**src/rtl/pkt_buf_ctrl_if.sv**
```systemverilog
// Ingress, egress and buffer-memory signal bundle for pkt_buf_ctrl.
// master is the controller's view; slave is the surrounding environment's view.
interface pkt_buf_ctrl_if #(
    parameter int DATA_WIDTH = 64,
    parameter int CTRL_WIDTH = DATA_WIDTH / 8,
    parameter int ADDR_WIDTH = 8
);
    logic [DATA_WIDTH-1:0]            in_data;
    logic [CTRL_WIDTH-1:0]            in_ctrl;
    logic                             in_wr;
    logic                             in_rdy;
    logic [DATA_WIDTH-1:0]            out_data;
    logic [CTRL_WIDTH-1:0]            out_ctrl;
    logic                             out_wr;
    logic                             out_rdy;
    logic [ADDR_WIDTH-1:0]            mem_addr;
    logic [DATA_WIDTH+CTRL_WIDTH-1:0] mem_wdata;
    logic                             mem_we;
    logic [DATA_WIDTH+CTRL_WIDTH-1:0] mem_rdata;

    modport master (
        input  in_data, in_ctrl, in_wr,
        output in_rdy,
        output out_data, out_ctrl, out_wr,
        input  out_rdy,
        output mem_addr, mem_wdata, mem_we,
        input  mem_rdata
    );

    modport slave (
        output in_data, in_ctrl, in_wr,
        input  in_rdy,
        input  out_data, out_ctrl, out_wr,
        output out_rdy,
        input  mem_addr, mem_wdata, mem_we,
        output mem_rdata
    );
endinterface

```
**src/rtl/pkt_buf_ctrl.sv**
```systemverilog
// Packet buffer controller: store one packet, hand the buffer to a CPU, then stream it out.
// Optional PROC watchdog enabled by defining PKT_BUF_CTRL_WATCHDOG_EN.
module pkt_buf_ctrl #(
    parameter int DATA_WIDTH = 64,
    parameter int CTRL_WIDTH = DATA_WIDTH / 8,
    parameter int ADDR_WIDTH = 8
) (
    input  logic                             clk,
    input  logic                             reset,
    pkt_buf_ctrl_if.master                   bus,
    output logic                             cpu_start,
    input  logic                             cpu_done,
    input  logic [ADDR_WIDTH-1:0]            cpu_addr,
    input  logic [DATA_WIDTH+CTRL_WIDTH-1:0] cpu_wdata,
    input  logic                             cpu_we,
    output logic [ADDR_WIDTH:0]              pkt_len,
    output logic [15:0]                      pkt_cnt,
    output logic                             busy,
    output logic                             timeout_flag
);
    localparam logic [ADDR_WIDTH:0] DEPTH = {1'b1, {ADDR_WIDTH{1'b0}}};

    typedef enum logic [1:0] {IDLE, RECV, PROC, SEND} state_t;

    state_t              state_q, state_d;
    logic [ADDR_WIDTH:0] wr_ptr_q, wr_ptr_d;
    logic [ADDR_WIDTH:0] rd_ptr_q, rd_ptr_d;
    logic [ADDR_WIDTH:0] pkt_len_q, pkt_len_d;
    logic [15:0]         pkt_cnt_q, pkt_cnt_d;
    logic                prev_zero_q, prev_zero_d;
    logic                cpu_start_q, cpu_start_d;
    logic                rd_pend_q, rd_pend_d;
    logic                mem_we_c;
    logic                ctrl_nz;
    logic                wr_room;
    logic                wd_expired;

`ifdef PKT_BUF_CTRL_WATCHDOG_EN
    logic [9:0] wd_cnt_q;
    logic       timeout_q;

    always_ff @(posedge clk) begin
        if (reset || state_q != PROC) begin
            wd_cnt_q <= '0;
        end else begin
            wd_cnt_q <= wd_cnt_q + 10'd1;
        end
        if (reset) begin
            timeout_q <= 1'b0;
        end else if (wd_expired && !cpu_done) begin
            timeout_q <= 1'b1;
        end
    end

    assign wd_expired   = (state_q == PROC) && (wd_cnt_q == '1);
    assign timeout_flag = timeout_q;
`else
    assign wd_expired   = 1'b0;
    assign timeout_flag = 1'b0;
`endif

    always_ff @(posedge clk) begin
        if (reset) begin
            state_q     <= IDLE;
            wr_ptr_q    <= '0;
            rd_ptr_q    <= '0;
            pkt_len_q   <= '0;
            pkt_cnt_q   <= '0;
            prev_zero_q <= 1'b0;
            cpu_start_q <= 1'b0;
            rd_pend_q   <= 1'b0;
        end else begin
            state_q     <= state_d;
            wr_ptr_q    <= wr_ptr_d;
            rd_ptr_q    <= rd_ptr_d;
            pkt_len_q   <= pkt_len_d;
            pkt_cnt_q   <= pkt_cnt_d;
            prev_zero_q <= prev_zero_d;
            cpu_start_q <= cpu_start_d;
            rd_pend_q   <= rd_pend_d;
        end
    end

    always_comb begin
        state_d       = state_q;
        wr_ptr_d      = wr_ptr_q;
        rd_ptr_d      = rd_ptr_q;
        pkt_len_d     = pkt_len_q;
        pkt_cnt_d     = pkt_cnt_q;
        prev_zero_d   = prev_zero_q;
        cpu_start_d   = 1'b0;
        rd_pend_d     = 1'b0;
        mem_we_c      = 1'b0;
        bus.in_rdy    = 1'b0;
        bus.mem_addr  = '0;
        bus.mem_wdata = {bus.in_ctrl, bus.in_data};
        ctrl_nz       = |bus.in_ctrl;
        wr_room       = wr_ptr_q < DEPTH;
        unique case (state_q)
            IDLE: begin
                bus.in_rdy = 1'b1;
                if (bus.in_wr) begin
                    mem_we_c    = 1'b1;
                    wr_ptr_d    = {{ADDR_WIDTH{1'b0}}, 1'b1};
                    prev_zero_d = !ctrl_nz;
                    state_d     = RECV;
                end
            end
            RECV: begin
                bus.in_rdy   = 1'b1;
                bus.mem_addr = wr_ptr_q[ADDR_WIDTH-1:0];
                if (bus.in_wr) begin
                    // Pointer saturates at DEPTH, so it doubles as the stored word count.
                    mem_we_c    = wr_room;
                    wr_ptr_d    = wr_room ? wr_ptr_q + 1'b1 : wr_ptr_q;
                    prev_zero_d = !ctrl_nz;
                    if (ctrl_nz && prev_zero_q) begin
                        pkt_len_d   = wr_ptr_d;
                        cpu_start_d = 1'b1;
                        state_d     = PROC;
                    end
                end
            end
            PROC: begin
                bus.mem_addr  = cpu_addr;
                bus.mem_wdata = cpu_wdata;
                mem_we_c      = cpu_we;
                if (cpu_done || wd_expired) begin
                    rd_ptr_d = '0;
                    state_d  = SEND;
                end
            end
            SEND: begin
                bus.mem_addr = rd_ptr_q[ADDR_WIDTH-1:0];
                if (bus.out_rdy && rd_ptr_q < pkt_len_q) begin
                    rd_ptr_d  = rd_ptr_q + 1'b1;
                    rd_pend_d = 1'b1;
                end
                if (rd_pend_q && rd_ptr_q == pkt_len_q) begin
                    pkt_cnt_d = pkt_cnt_q + 16'd1;
                    state_d   = IDLE;
                end
            end
        endcase
    end

    assign bus.mem_we   = mem_we_c && !reset;
    assign bus.out_wr   = rd_pend_q;
    assign bus.out_data = rd_pend_q ? bus.mem_rdata[DATA_WIDTH-1:0] : '0;
    assign bus.out_ctrl = rd_pend_q ? bus.mem_rdata[DATA_WIDTH+CTRL_WIDTH-1:DATA_WIDTH] : '0;
    assign cpu_start    = cpu_start_q;
    assign pkt_len      = pkt_len_q;
    assign pkt_cnt      = pkt_cnt_q;
    assign busy         = state_q != IDLE;
endmodule

```
**src/flat_wrapper.sv**
```systemverilog
// flat-port wrapper written by rule: the top's interface ports become plain ports
module pkt_buf_ctrl_flat 
#(
    parameter int DATA_WIDTH = 64,
    parameter int CTRL_WIDTH = DATA_WIDTH / 8,
    parameter int ADDR_WIDTH = 8
)
  (clk, reset, cpu_start, cpu_done, cpu_addr, cpu_wdata, cpu_we, pkt_len, pkt_cnt, busy, timeout_flag, bus_in_data, bus_in_ctrl, bus_in_wr, bus_in_rdy, bus_out_data, bus_out_ctrl, bus_out_wr, bus_out_rdy, bus_mem_addr, bus_mem_wdata, bus_mem_we, bus_mem_rdata);
  pkt_buf_ctrl_if #(.DATA_WIDTH(DATA_WIDTH), .CTRL_WIDTH(CTRL_WIDTH), .ADDR_WIDTH(ADDR_WIDTH)) bus_i ();
  input  logic clk;
  input  logic reset;
  output logic cpu_start;
  input  logic cpu_done;
  input  logic [ADDR_WIDTH-1:0] cpu_addr;
  input  logic [DATA_WIDTH+CTRL_WIDTH-1:0] cpu_wdata;
  input  logic cpu_we;
  output logic [ADDR_WIDTH:0] pkt_len;
  output logic [15:0] pkt_cnt;
  output logic busy;
  output logic timeout_flag;
  input wire logic [$bits(bus_i.in_data)-1:0] bus_in_data;
  input wire logic [$bits(bus_i.in_ctrl)-1:0] bus_in_ctrl;
  input wire logic [$bits(bus_i.in_wr)-1:0] bus_in_wr;
  output wire logic [$bits(bus_i.in_rdy)-1:0] bus_in_rdy;
  output wire logic [$bits(bus_i.out_data)-1:0] bus_out_data;
  output wire logic [$bits(bus_i.out_ctrl)-1:0] bus_out_ctrl;
  output wire logic [$bits(bus_i.out_wr)-1:0] bus_out_wr;
  input wire logic [$bits(bus_i.out_rdy)-1:0] bus_out_rdy;
  output wire logic [$bits(bus_i.mem_addr)-1:0] bus_mem_addr;
  output wire logic [$bits(bus_i.mem_wdata)-1:0] bus_mem_wdata;
  output wire logic [$bits(bus_i.mem_we)-1:0] bus_mem_we;
  input wire logic [$bits(bus_i.mem_rdata)-1:0] bus_mem_rdata;
  assign bus_i.in_data = bus_in_data;
  assign bus_i.in_ctrl = bus_in_ctrl;
  assign bus_i.in_wr = bus_in_wr;
  assign bus_in_rdy = bus_i.in_rdy;
  assign bus_out_data = bus_i.out_data;
  assign bus_out_ctrl = bus_i.out_ctrl;
  assign bus_out_wr = bus_i.out_wr;
  assign bus_i.out_rdy = bus_out_rdy;
  assign bus_mem_addr = bus_i.mem_addr;
  assign bus_mem_wdata = bus_i.mem_wdata;
  assign bus_mem_we = bus_i.mem_we;
  assign bus_i.mem_rdata = bus_mem_rdata;
  pkt_buf_ctrl #(.DATA_WIDTH(DATA_WIDTH), .CTRL_WIDTH(CTRL_WIDTH), .ADDR_WIDTH(ADDR_WIDTH)) u_core (.clk(clk), .reset(reset), .bus(bus_i), .cpu_start(cpu_start), .cpu_done(cpu_done), .cpu_addr(cpu_addr), .cpu_wdata(cpu_wdata), .cpu_we(cpu_we), .pkt_len(pkt_len), .pkt_cnt(pkt_cnt), .busy(busy), .timeout_flag(timeout_flag));
endmodule
```
**config.mk**
```make
export PLATFORM = asap7
export DESIGN_NAME = pkt_buf_ctrl_flat
export DESIGN_NICKNAME = d
export VERILOG_FILES = /design/src/rtl/pkt_buf_ctrl_if.sv /design/src/rtl/pkt_buf_ctrl.sv /design/src/flat_wrapper.sv
export SDC_FILE = /design/constraint.sdc
export NUM_CORES = 1
export LEC_CHECK = 0
export BUFFER_PORTS_ARGS = -buffer_cell BUFx2_ASAP7_75t_R
export CAP_MARGIN = 20
export CORE_ASPECT_RATIO = 2
export CORE_MARGIN = 1
export CORE_UTILIZATION = 43
export CORNER = WC
export DETAILED_ROUTE_END_ITERATION = 6
export PLACE_DENSITY = 0.84
export REMOVE_ABC_BUFFERS = 1
export SLEW_MARGIN = 0
export SYNTH_ARGS = -nofsm -noshare
export SYNTH_HDL_FRONTEND = slang
export SYNTH_SLANG_ARGS = --single-unit
```
**constraint.sdc**
```tcl
# times in ps, capacitances in fF
create_clock -name clk -period 1120 [get_ports clk]
set_input_delay 224 -clock clk [delete_from_list [all_inputs] [get_ports clk]]
set_output_delay 224 -clock clk [all_outputs]
set_load 5 [all_outputs]
```
==> results of run 1 <==
cell type report:
class / count / area share
multi-input cells: 462 / 0.470
clock buffers: 7 / 0.00715
repair buffers: 417 / 0.311
clock inverters: 1 / 0.00104
inverters: 62 / 0.0282
tie cells: 1 / 0.000447
flip-flops and latches: 48 / 0.143
well taps: 130 / 0.0387
routing by layer:
metal / vias to the layer above / global-route usage / routed length [um]
M1: 2915 / - / -
M2: 3780 / 0.256 / 787
M3: 710 / 0.296 / 1260
M4: 94 / 0.0970 / 488
M5: 0 / 0.0397 / 93
M6: 0 / 0 / 0
M7: - / 0 / 0
flip-flops by register name, indices dropped and copies added, names as in the netlist:
| signal | count |
|---|---|
| u_core.wr_ptr_q | 9 |
| u_core.pkt_cnt | 16 |
| u_core.rd_ptr_q | 9 |
| u_core.pkt_len | 9 |
| u_core.cpu_start | 1 |
| u_core.prev_zero_q | 1 |
| u_core.bus.out_wr | 1 |
| u_core.state_q | 2 |
layout by cell type, fill, tap and decap left out, types with 6 or more instances in the layout:
| cell type | n |
|---|---|
| OAI21x1 | 11 |
| AO21x1 | 86 |
| AO31x2 | 8 |
| AND3x1 | 88 |
| OR4x1 | 13 |
| OA211x2 | 16 |
| NAND2x1 | 21 |
| AO32x1 | 6 |
| INVx1 | 60 |
| AND2x2 | 96 |
| XNOR2x2 | 9 |
| OA21x2 | 19 |
| OAI22x1 | 10 |
| DFFHQNx1 | 47 |
| AO22x1 | 6 |
| NOR2x1 | 12 |
| BUFx2 | 416 |
| OR3x1 | 26 |
critical path, cell delays in order, from the launching register on:
cell	delay (ps)
DFFHQNx3	192
INVx1	105
NAND2x1	126
OAI22x1	50
BUFx2	56
power groups by stage:
stage,Clock [mW],Sequential (mW),Combinational [mW]
2_1_floorplan,0,0.0457,0.0294
3_3_place_gp,0,0.0445,0.0519
3_5_place_dp,0,0.0445,0.0520
4_1_cts,0.0220,0.0428,0.0521
5_1_grt,0.0231,0.0429,0.0539
6_report,0.0220,0.0428,0.0521
logic make-up after synthesis:
group / synth area share
buf+inv: 0.123
other cells: 0.000639
simple gates: 0.367
xor+xnor: 0.0236
compound gates: 0.281
flops: 0.205
per-stage QoR:
stage	hold slack, ps	power, mW	area [sq um]	setup WS [ps]
2_1_floorplan	80.0	0.0751	62.7	-174
3_3_place_gp	87.5	0.0963	97.0	387
3_5_place_dp	87.7	0.0965	97.0	378
4_1_cts	87.8	0.117	97.8	279
5_1_grt	89.7	0.120	97.8	255
6_report	88.0	0.117	97.8	273
worst max path at each step:
stage                      start                to  slack, ps  depth (start not counted)
6_report       u_core.state_q[0]   bus_mem_addr[0]        273                          4
2_1_floorplan  u_core.state_q[1]  bus_mem_wdata[0]       -174                          3
4_1_cts        u_core.state_q[0]   bus_mem_addr[0]        279                          4
3_3_place_gp   u_core.state_q[0]   bus_mem_addr[0]        387                          4
3_5_place_dp   u_core.state_q[0]   bus_mem_addr[0]        378                          4
5_1_grt        u_core.state_q[0]   bus_mem_addr[0]        255                          4
==> impl_metrics.env, run 1 <==
export IMPL_status="completed"
export IMPL_r2r_slack_ps=499
export IMPL_max_slew_worst_pin_slew_ps=268
export IMPL_synthTopCellsByArea="DFFHQNx1 (20%), AND2x2 (12%), AND3x1 (11%)"
export IMPL_regArea_sq_um=14.0
export IMPL_yosysMostFrequentCell="AND2x2"
export IMPL_ir_drop_mv=0.514
export IMPL_p_sw_frac=0.377
export IMPL_setup_viol=0
export IMPL_relSlewSlack=0.163
export IMPL_grt_overflow_total=0
export IMPL_drt_wl_total_um=2630
export IMPL_crit_type="flip-flop to output port"
export IMPL_maxSlewViolCount=0
export IMPL_cp_end_kind="output port"
export IMPL_cts_max_level=2
export IMPL_fillers=904
export IMPL_clkPwrFrac=0.188
export IMPL_gp_congestion=0.650
export IMPL_arrival_ps=623
export IMPL_drive_gt1_frac=0.589
export IMPL_die_h_um=19.8
export IMPL_drt_vias_per_instance=6.65
export IMPL_setup_tns_ps=0
export IMPL_r2r_end="u_core.rd_ptr_q[8]"
export IMPL_ant_nets=0
export IMPL_vias=7499
export IMPL_layout_cells_non_filler=1128
export IMPL_powerDensity_nw_per_um2=1190
export IMPL_yosys_area_top_type="DFFHQNx1"
export IMPL_min_path_cells=1
export IMPL_clock_path_buffers=2
export IMPL_critPathRequiredTime_ps=896
export IMPL_crit_fanout=50
export IMPL_rsz0062_at_grt="no"
export IMPL_clk_pin_slew_ps=41
export IMPL_drcViolationCount=0
export IMPL_cts_tree="done"
export IMPL_rr_worst_depth=7
export IMPL_p_int_mw=0.0714
export IMPL_clk_root_buffer_cell="BUFx4"
export IMPL_area_growth_pct=42.9
export IMPL_seqPwrFrac=0.366
export IMPL_grt_max_degree=73
export IMPL_grt_use_total=0.141
export IMPL_clock_sinks=48
export IMPL_dp_cells=1120
export IMPL_grt_pass1_wl_um=3840
export IMPL_postCtsSetupBuffers=0
export IMPL_clkLatencyLatePin_ps=86
export IMPL_fin_util=0.629
export IMPL_ys_async_sr_fraction=0
export IMPL_die_w_um=10.9
export IMPL_core_sq_um=155
export IMPL_syn_avg_cell_area_sq_um=0.107
export IMPL_clock_skew_ps=5.45
export IMPL_leakagePower_nw=1440
export IMPL_max_freq_mhz=1180
export IMPL_design_die_area_sq_um=217
export IMPL_cts_hold_buf=0
export IMPL_initial_utilization=0.440
export IMPL_ys_seq_elements=48
export IMPL_combPwrFrac=0.446
export IMPL_port_buffers=411
export IMPL_drv_cap=0
export IMPL_final_net_count=1227
export IMPL_hpwlAfterDp_um=2250
export IMPL_p_switching_mw=0.0441
export IMPL_cts_resized=0
export IMPL_syn_area_sq_um=68.4
export IMPL_hold_viol=0
export IMPL_hold_class="flip-flop to flip-flop"
export IMPL_timing_final_crit_share=0.757
export IMPL_min_period_ps=847
export IMPL_post_synth_num_cell_types=39
export IMPL_cts_buffers=5
export IMPL_drtIter0Drc=143
export IMPL_synth_top_cell_area_share=0.205
export IMPL_firstDrtPassIters=4
export IMPL_ys_flop_type="DFFHQNx1"
export IMPL_ys_warnings_count=1
export IMPL_rows=65
export IMPL_synth_cells=642
export IMPL_reg2reg_from="u_core.state_q[1]"
export IMPL_synth_common_cells="AND2x2 (96), AND3x1 (88), AO21x1 (86)"
export IMPL_post_drt_wl_per_cell_um=2.33
export IMPL_first_global_vias=7130
export IMPL_whs_endpoint="u_core.pkt_cnt[14]"
export IMPL_synth_seq_area_share=0.205
export IMPL_antenna_cells=0
export IMPL_boundaryPins=413
export IMPL_multi_input_area_sq_um=46.0
export IMPL_startpoint_type="flip-flop"
export IMPL_hp_start="u_core.pkt_cnt[14]"
Power figures use the tool's default switching activity.
==> inputs of run 2 (changes only) <==
--- a/config.mk
+++ b/config.mk
@@ -5,6 +5,7 @@
 export SDC_FILE = /design/constraint.sdc
 export NUM_CORES = 1
 export LEC_CHECK = 0
+export ABC_AREA = 1
 export BUFFER_PORTS_ARGS = -buffer_cell BUFx2_ASAP7_75t_R
 export CAP_MARGIN = 20
 export CORE_ASPECT_RATIO = 2
@@ -12,7 +13,7 @@
 export CORE_UTILIZATION = 43
 export CORNER = WC
 export DETAILED_ROUTE_END_ITERATION = 6
-export PLACE_DENSITY = 0.84
+export PLACE_DENSITY = 0.83
 export REMOVE_ABC_BUFFERS = 1
 export SLEW_MARGIN = 0
 export SYNTH_ARGS = -nofsm -noshare
==> constraint.sdc (replaced) <==
# times in ps, capacitances in fF
create_clock -name clk -period 890 [get_ports clk]
set_input_delay 178 -clock clk [delete_from_list [all_inputs] [get_ports clk]]
set_output_delay 178 -clock clk [all_outputs]
set_load 5 [all_outputs]
==> impl_metrics.env, run 2 <==
export IMPL_status="completed"
export IMPL_syn_avg_cell_area_sq_um=0.108
export IMPL_initial_utilization=0.436
export IMPL_setup_viol=0
export IMPL_hpwlAfterDp_um=2270
export IMPL_yosysMostFrequentCell="AO21x1"
export IMPL_vias=7333
export IMPL_ys_async_sr_fraction=0
export IMPL_rows=67
export IMPL_final_common_cell="BUFx2"
export IMPL_grt_pass1_wl_um=3790
export IMPL_synth_seq_area_share=0.195
export IMPL_rsz0062_at_grt="no"
export IMPL_hold_viol=0
export IMPL_area_growth_pct=43.8
export IMPL_drv_cap=0
export IMPL_final_net_count=1274
export IMPL_slowest_stage="DFFHQNx1"
export IMPL_crit_chain="INVx3 -> BUFx3 -> AND3x1 -> AO21x1 -> BUFx2"
export IMPL_crit_type="flip-flop to output port"
export IMPL_post_synth_num_cell_types=35
export IMPL_gp_congestion=0.601
export IMPL_ys_seq_elements=48
export IMPL_min_path_cells=1
export IMPL_holdWs_ps=97.1
export IMPL_firstDrtPassIters=4
export IMPL_ys_warnings_count=1
export IMPL_max_freq_mhz=1350
export IMPL_place_ws_ps=252
export IMPL_drcViolationCount=0
export IMPL_yosys_area_top_type="DFFHQNx1"
export IMPL_drt_wl_total_um=2620
export IMPL_min_period_ps=743
export IMPL_layout_common_cells="BUFx2 (416), AO21x1 (91), AND2x2 (84), AND3x1 (73), NOR2x1 (55)"
export IMPL_fillers=914
export IMPL_largest_reg_flops=16
export IMPL_drtIter0Drc=132
export IMPL_grt_max_degree=66
export IMPL_synthTopCellsByArea="DFFHQNx1 (20%), AO21x1 (11%), AND2x2 (10%)"
export IMPL_boundaryPins=413
export IMPL_maxSlewViolCount=0
export IMPL_cts_buffers=5
export IMPL_ir_drop_mv=0.585
export IMPL_die_h_um=20.3
export IMPL_powerDensity_nw_per_um2=1270
export IMPL_arrival_ps=565
export IMPL_syn_area_sq_um=71.6
export IMPL_clkLatencyLatePin_ps=87
export IMPL_cts_max_level=2
export IMPL_first_global_vias=7136
export IMPL_startpoint_type="flip-flop"
export IMPL_cts_resized=0
export IMPL_relSlewSlack=0.205
export IMPL_crit_fanout=48
export IMPL_clock_sinks=48
export IMPL_cts_hold_buf=0
export IMPL_die_w_um=11.1
export IMPL_synth_top_cell_area_share=0.195
export IMPL_hold_class="flip-flop to flip-flop"
export IMPL_clk_root_buffer_cell="BUFx4"
export IMPL_ant_nets=0
export IMPL_timing_final_crit_share=0.835
export IMPL_antenna_cells=0
export IMPL_postCtsSetupBuffers=0
export IMPL_clk_pin_slew_ps=46
export IMPL_grt_use_total=0.134
export IMPL_slowest_delay_ps=141
export IMPL_max_slew_worst_pin_slew_ps=255
export IMPL_clock_skew_ps=7.71
export IMPL_cp_end_kind="output port"
export IMPL_drt_vias_per_instance=6.22
export IMPL_synth_cells=664
export IMPL_rr_worst_depth=6
export IMPL_cts_tree="done"
export IMPL_design_die_area_sq_um=225
export IMPL_synth_common_cells="AO21x1 (91), AND2x2 (84), AND3x1 (73)"
export IMPL_leakagePower_nw=1490
export IMPL_fin_ws_ps=147
export IMPL_post_drt_wl_per_cell_um=2.22
export IMPL_grt_overflow_total=0
export IMPL_clock_path_buffers=2
export IMPL_drive_gt1_frac=0.549
export IMPL_ys_flop_type="DFFHQNx1"
export IMPL_core_sq_um=164
export IMPL_port_buffers=411
export IMPL_critPathRequiredTime_ps=712
## run 2: cell families after synthesis
group,synth area share
buf+inv,0.106
xor+xnor,0.0537
other cells,0.000611
compound gates,0.262
simple gates,0.383
flops,0.195
## run 2: report_power, final
group / internal [mW] / total, mW / switching, mW
Clock: 0.00914 / 0.0264 / 0.0173
Sequential: 0.0509 / 0.0525 / 0.00146
Combinational: 0.0231 / 0.0519 / 0.0275
## run 2: layer usage
layer,routed length (um),part of all wire,up-vias,GRT usage
M7,0,0,-,0
M5,170,0.065,0,0.0491
M6,0,0,0,0
M2,808,0.31,3596,0.257
M1,-,-,2926,-
M4,537,0.21,154,0.104
M3,1100,0.42,657,0.253
## run 2: final timing paths
path                           start                  to  slack, ps
setup / recovery   u_core.state_q[1]   bus_mem_wdata[14]        147
hold / removal    u_core.rd_ptr_q[8]  u_core.rd_ptr_q[8]         97
setup reg to reg   u_core.state_q[0]  u_core.pkt_cnt[12]        365
hold reg to reg   u_core.rd_ptr_q[8]  u_core.rd_ptr_q[8]         97
## run 2: final cells by class
class / instances / area (sq um) / share of cell area
Tie cell: 1 / 0.0437 / 0.000425
Multi-Input combinational cell: 494 / 50.0 / 0.485
Timing Repair Buffer: 417 / 30.4 / 0.295
Inverter: 77 / 3.88 / 0.0377
Clock buffer: 5 / 0.510 / 0.00495
Sequential cell: 48 / 14.0 / 0.136
Tap cell: 134 / 3.91 / 0.0379
Clock inverter: 3 / 0.219 / 0.00212
## run 2: critical path, delay by kind of cell (launching register included)
kind	cells	cell delay, ps
buffers and inverters	3	250
DFF	1	141
and+or+nand+nor	1	51
AOI/OAI and AO/OA	1	29
## run 2: per-stage QoR
| stage | instances | utilization | TNS [ps] | instance area [sq um] | power (mW) |
|---|---|---|---|---|---|
| 6_report | 1179 | 0.628 | 0 | 103 | 0.131 |
| 4_1_cts | 1179 | 0.628 | 0 | 103 | 0.131 |
| 3_3_place_gp | 1171 | 0.623 | 0 | 102 | 0.106 |
| 5_1_grt | 1179 | 0.628 | 0 | 103 | 0.134 |
| 3_5_place_dp | 1171 | 0.623 | 0 | 102 | 0.107 |
| 2_1_floorplan | 620 | - | -11675 | 67.9 | 0.0826 |
